### src/rtl/msft_rst_seq_pkg.sv
// msft_rst_seq_pkg -- shared state encoding and counter sizing for the reset sequencer.
// Rev 1.0
`default_nettype none

package msft_rst_seq_pkg;

  typedef enum logic [1:0] {
    WAIT_LOCK = 2'd0,
    STAGING   = 2'd1,
    RUN       = 2'd2,
    SWRST     = 2'd3
  } rst_seq_state_e;

  // Width that holds the largest of the three cycle counts without wrapping.
  function automatic int cnt_w(input int a, input int b, input int c);
    int m;
    m = a;
    if (b > m) m = b;
    if (c > m) m = c;
    return $clog2(m + 1);
  endfunction

endpackage

`default_nettype wire

### src/rtl/msft_sync_ff.sv
// msft_sync_ff -- reset-cleared flop chain used as a synchronizer.
// Rev 1.0
`default_nettype none

module msft_sync_ff #(
  parameter int DEPTH = 2
) (
  input  logic clk,
  input  logic rst_n,
  input  logic d,
  output logic q
);

  logic [DEPTH-1:0] chain;

  always_ff @(posedge clk or negedge rst_n) begin
    if (!rst_n) chain <= '0;
    else        chain <= {chain[DEPTH-2:0], d};
  end

  assign q = chain[DEPTH-1];

endmodule

`default_nettype wire

### src/rtl/msft_rst_seq.sv
// msft_rst_seq -- staged reset-release sequencer with software reset handshake.
// Optional MSFT_RST_SEQ_STATS_EN adds rst_events_o (saturating reset-event counter). Rev 1.0
`default_nettype none

module msft_rst_seq
  import msft_rst_seq_pkg::*;
#(
  parameter int NUM_STAGES   = 3,
  parameter int SYNC_DEPTH   = 2,
  parameter int LOCK_CYCLES  = 16,
  parameter int STAGE_GAP    = 8,
  parameter int SWRST_CYCLES = 32
) (
  input  logic                  clk_i,
  input  logic                  rstn_i,
  input  logic                  pll_locked_i,
  input  logic                  swrst_req_i,
  output logic                  swrst_ack_o,
  output logic [NUM_STAGES-1:0] rstn_o,
  output logic                  seq_done_o
`ifdef MSFT_RST_SEQ_STATS_EN
  ,
  output logic [7:0]            rst_events_o
`endif
);

  localparam int CNT_W  = cnt_w(LOCK_CYCLES, STAGE_GAP, SWRST_CYCLES);
  localparam int SIDX_W = (NUM_STAGES > 1) ? $clog2(NUM_STAGES) : 1;
  localparam logic [CNT_W-1:0] LOCK_LAST = CNT_W'(LOCK_CYCLES - 1);
  localparam logic [CNT_W-1:0] GAP_LAST  = CNT_W'(STAGE_GAP - 1);
  localparam logic [CNT_W-1:0] SW_LAST   = CNT_W'(SWRST_CYCLES - 1);
  localparam logic [SIDX_W-1:0] PEN_IDX  = SIDX_W'(NUM_STAGES - 2);

  logic int_rstn;
  logic lock;

  msft_sync_ff #(.DEPTH(SYNC_DEPTH)) u_rst_sync (
    .clk   (clk_i),
    .rst_n (rstn_i),
    .d     (1'b1),
    .q     (int_rstn)
  );

  msft_sync_ff #(.DEPTH(2)) u_lock_sync (
    .clk   (clk_i),
    .rst_n (int_rstn),
    .d     (pll_locked_i),
    .q     (lock)
  );

  rst_seq_state_e        state, state_d;
  logic [CNT_W-1:0]      cnt, cnt_d;
  logic [SIDX_W-1:0]     sidx, sidx_d;
  logic [NUM_STAGES-1:0] rstn_q, rstn_d;
  logic                  done_q, done_d;
  logic                  ack_q, ack_d;
  logic                  pend_q, pend_d;
  logic                  req_q;
  logic                  req_rise;
  logic                  first;

  assign req_rise = swrst_req_i & ~req_q;

  always_ff @(posedge clk_i or negedge int_rstn) begin
    if (!int_rstn) begin
      state  <= WAIT_LOCK;
      cnt    <= '0;
      sidx   <= '0;
      rstn_q <= '0;
      done_q <= 1'b0;
      ack_q  <= 1'b0;
      pend_q <= 1'b0;
      req_q  <= 1'b0;
    end else begin
      state  <= state_d;
      cnt    <= cnt_d;
      sidx   <= sidx_d;
      rstn_q <= rstn_d;
      done_q <= done_d;
      ack_q  <= ack_d;
      pend_q <= pend_d;
      req_q  <= swrst_req_i;
    end
  end

  always_comb begin
    state_d = state;
    cnt_d   = cnt;
    sidx_d  = sidx;
    rstn_d  = rstn_q;
    done_d  = done_q;
    ack_d   = 1'b0;
    pend_d  = pend_q;
    first   = 1'b0;

    unique case (state)
      WAIT_LOCK: begin
        if (!lock)                 cnt_d = '0;
        else if (cnt == LOCK_LAST) first = 1'b1;
        else                       cnt_d = cnt + CNT_W'(1);
      end
      STAGING: begin
        if (cnt == GAP_LAST) begin
          cnt_d  = '0;
          sidx_d = sidx + SIDX_W'(1);
          rstn_d = (rstn_q << 1) | NUM_STAGES'(1);
          if (sidx == PEN_IDX) begin
            state_d = RUN;
            done_d  = 1'b1;
            ack_d   = pend_q;
            pend_d  = 1'b0;
          end
        end else begin
          cnt_d = cnt + CNT_W'(1);
        end
      end
      RUN: begin
        if (req_rise) begin
          state_d = SWRST;
          rstn_d  = '0;
          done_d  = 1'b0;
          cnt_d   = '0;
          pend_d  = 1'b1;
        end
      end
      SWRST: begin
        if (cnt == SW_LAST) first = 1'b1;
        else                cnt_d = cnt + CNT_W'(1);
      end
      default: state_d = WAIT_LOCK;
    endcase

    // Stage 0 release is shared by lock acquisition and software-reset exit.
    if (first) begin
      cnt_d  = '0;
      sidx_d = '0;
      rstn_d = NUM_STAGES'(1);
      if (NUM_STAGES == 1) begin
        state_d = RUN;
        done_d  = 1'b1;
        ack_d   = pend_q;
        pend_d  = 1'b0;
      end else begin
        state_d = STAGING;
      end
    end

    // Lock loss overrides everything decided above.
    if (state != WAIT_LOCK && !lock) begin
      state_d = WAIT_LOCK;
      cnt_d   = '0;
      sidx_d  = '0;
      rstn_d  = '0;
      done_d  = 1'b0;
      ack_d   = 1'b0;
      pend_d  = 1'b0;
    end
  end

  assign rstn_o      = rstn_q;
  assign seq_done_o  = done_q;
  assign swrst_ack_o = ack_q;

`ifdef MSFT_RST_SEQ_STATS_EN
  logic [7:0] evt_q;
  logic       evt_inc;

  assign evt_inc = (state != WAIT_LOCK) && (!lock || (state == RUN && req_rise));

  always_ff @(posedge clk_i or negedge int_rstn) begin
    if (!int_rstn)                    evt_q <= '0;
    else if (evt_inc && evt_q != 8'hFF) evt_q <= evt_q + 8'd1;
  end

  assign rst_events_o = evt_q;
`endif

endmodule

`default_nettype wire

### config.mk
export PLATFORM = ihp-sg13g2
export DESIGN_NAME = msft_rst_seq
export DESIGN_NICKNAME = d
export VERILOG_FILES = /design/src/rtl/msft_rst_seq_pkg.sv /design/src/rtl/msft_sync_ff.sv /design/src/rtl/msft_rst_seq.sv
export SDC_FILE = /design/constraint.sdc
export NUM_CORES = 1
export LEC_CHECK = 0
export ABC_AREA = 0
export BUFFER_PORTS_ARGS = -buffer_cell sg13g2_buf_2
export CAP_MARGIN = 10
export CORE_MARGIN = 25
export CORE_UTILIZATION = 46
export CTS_CLUSTER_SIZE = 8
export DETAILED_ROUTE_END_ITERATION = 8
export HOLD_SLACK_MARGIN = 0.03
export PLACE_DENSITY = 0.68
export SKIP_CTS_REPAIR_TIMING = 1
export SLEW_MARGIN = 10
export SYNTH_ARGS = -nofsm -noshare
export SYNTH_HDL_FRONTEND = slang
export SYNTH_SLANG_ARGS = --single-unit
### constraint.sdc
create_clock -name clk_i -period 1.4 [get_ports clk_i]
set_input_delay 0.14 -clock clk_i [delete_from_list [all_inputs] [get_ports clk_i]]
set_output_delay 0.14 -clock clk_i [all_outputs]
set_load 0.02 [all_outputs]
==> results.yml <==
place:
  portBuffers: 8
  dp.final_hpwl_um: 2200
  gp_congestion: 0.455
routing:
  via_count: 851
  metal2_length_um: 1580
  routed_wl_um: 2830
  ant_nets: 0
  drc_errors: 0
  wl_metal3_um: 1180
  dr_wl_metal4_um: 67
  drtIter0Drc: 89
  wl_per_cell_um: 20.5
  via_per_inst: 6.17
  first_pass_iters: 4
cts:
  clock_tree.buffer_depth: 2
  numClockSinks: 21
  numCtsBuffers: 5
  root_buffer: "buf_2"
  cts_tree: "built"
  path_clk_slew_ps: 60
  htreeDepth: 2
  clock_latency_ps: 200
worst_hold_path:
  hp-class: "input port to asynchronous set/reset pin"
floorplan:
  chipHeight_um: 115
  ios: 9
  std_cell_rows: 16
  nWellTaps: 0
  core-area_um2: 3860
  die_w_um: 115
  dieArea_um2: 13200
  start_util_pct: 49.9
logic_synthesis:
  synthDistinctLibCells: 26
  synth_fp_nets: 119
  syn_area_um2: 1930
  ys_ff_latch: 21
  syn_area_per_cell_um2: 16.7
  yosysWarnings: 1
  ys_seq_area_share_pct: 53.4
  synthCells: 115
timing:
  hold_violations: 0
  slew_headroom_pct: 84.9
  fmax_mhz: 853
  tightest_slew_ps: 379
  finalSetupTns_ps: 0
  setup_viol: 0
  fin_crit_ps: 1170
  hold_ws_ps: 106
  rsz0062_at_grt: "no"
  fin_skew_ps: 4.07
  drv_fanout: 0
  maxSlewViolCount: 0
  period_share_pct: 83.7
global_routing:
  grt_pass1_wl_um: 4670
  globalRouteTotalUtil_pct: 3.28
  grt_pass1_vias: 812
  antenna_found_initial: 0
  gr-total-overflow: 0
  grt_max_degree: 9
setup_path:
  worst-path-max-fanout: 7
  end_kind: "flop"
  crit_type: "flop to flop"
  arrival_ps: 1250
  cp-start-kind: "flop"
  critPathRequiredTime_ps: 1480
job:
  maxCapViolCount: 0
layout:
  antennaDiodeCount: 0
  fillCellCount: 209
  syn_to_final_growth_pct: 10.7
  nNetsFinal: 141
  drive_above_1_share_pct: 13.8
pwr:
  powerDensity_nw_per_um2: 635
  leakage_nw: 120
  ir_drop_v: 0.00433
run_status:
  run_status: "finished clean"
-- sequential cells by signal (all words and copies together) (netlist names) --
| name | count |
|---|---|
| cnt | 6 |
| rstn_o | 3 |
| sidx | 2 |
| state | 2 |
| u_lock_sync.chain | 2 |
| u_rst_sync.chain | 2 |
| pend_q | 1 |
| req_q | 1 |
| seq_done_o | 1 |
| swrst_ack_o | 1 |
-- cell usage after synthesis (all sizes together) --
| cell | instances | area share, % |
|---|---|---|
| mux2 | 2 | 2.1 |
| o21ai | 22 | 10 |
| a221oi | 2 | 1.5 |
| nor2b | 2 | 0.94 |
| tiehi | 1 | 0.38 |
| nand3 | 4 | 1.9 |
| nand2b | 4 | 1.9 |
| nor4 | 3 | 2.3 |
| nand3b | 3 | 2.0 |
| and3 | 3 | 2.0 |
| and2 | 2 | 0.94 |
| dfrbpq | 21 | 53 |
| or3 | 1 | 0.66 |
| inv | 7 | 2.0 |
| buf | 6 | 2.3 |
| a21oi | 4 | 1.9 |
| xor2 | 2 | 1.5 |
| nor3 | 5 | 2.7 |
| nand4 | 3 | 1.7 |
| a21o | 2 | 1.3 |
| or2 | 1 | 0.47 |
| nor2 | 10 | 4.0 |
| nand2 | 5 | 1.9 |
-- routing by layer --
metal / global-route usage (%) / vias up / part of all wire [%]
Metal2: 8.83 / 369 / 56
Metal4: 0 / 0 / 2.4
Metal1: - / 462 / -
Metal5: 0 / - / 0
Metal3: 4.80 / 20 / 42
-- through the flow --
stage          instances  area (um2)  utilization (%)  worst slack [ps]  total power, mW
2_1_floorplan        115        1930                -               249             1.09
3_3_place_gp         128        2040             52.7               288             1.16
3_5_place_dp         128        2040             52.7               257             1.17
4_1_cts              136        2100             54.3               237             1.36
5_1_grt              138        2130             55.2              69.3             1.41
6_report             138        2130             55.2               228             1.35
-- critical path: stages (launching register included) --
cell,delay (ps)
dfrbpq_1,250
nand3_1,140
nor4_2,130
buf_1,190
nand4_1,160
xor2_1,120
nor2_1,60
-- layout make-up --
class,count,area [um2],share of cell area (%)
flip-flops and latches,21,1030,48.3
multi-input cells,80,807,37.9
repair buffers,21,187,8.77
clock buffers,5,45.4,2.13
inverters,7,38.1,1.79
clock inverters,3,16.3,0.767
tie cells,1,7.26,0.341
-- report_power, final --
part           total, mW  switching (mW)  internal, mW
clock network      0.203           0.125        0.0776
logic              0.192           0.101        0.0913
registers          0.959          0.0474         0.911
-- kinds of logic after synthesis --
family | Yosys count | synth area share [%]
buf+inv | 13 | 4.24
compound gates | 30 | 15.1
other cells | 1 | 0.377
xor+xnor | 2 | 1.51
simple gates | 46 | 23.3
flops | 21 | 53.4
mux | 2 | 2.07
-- final timing paths --
check	from	cells after the start	to	slack, ps
worst max register to register	cnt[0]	6	sidx[1]	230
worst min-delay path	rstn_i	1	u_rst_sync.chain[1]	110
worst max-delay path	cnt[0]	6	sidx[1]	230
max in group asynchronous	u_rst_sync.chain[1]	1	cnt[4]	750
min in group clk_i	u_lock_sync.chain[0]	0	u_lock_sync.chain[1]	200
worst min register to register	u_lock_sync.chain[0]	0	u_lock_sync.chain[1]	200
-- cells in the final DEF (no fill, tap or decap), drive strengths merged --
cell,instances
dfrbpq,21
nor3,5
a21oi,4
buf,24
or2,1
nor2,10
and3,3
a221oi,2
nand3,4
tiehi,1
xor2,2
nor4,3
a21o,2
nand4,3
nand2,5
nand3b,3
and2,2
dlygate4sd3,2
or3,1
nand2b,4
mux2,2
inv,10
o21ai,22
nor2b,2
No activity file was read; power rests on OpenSTA's default activity.
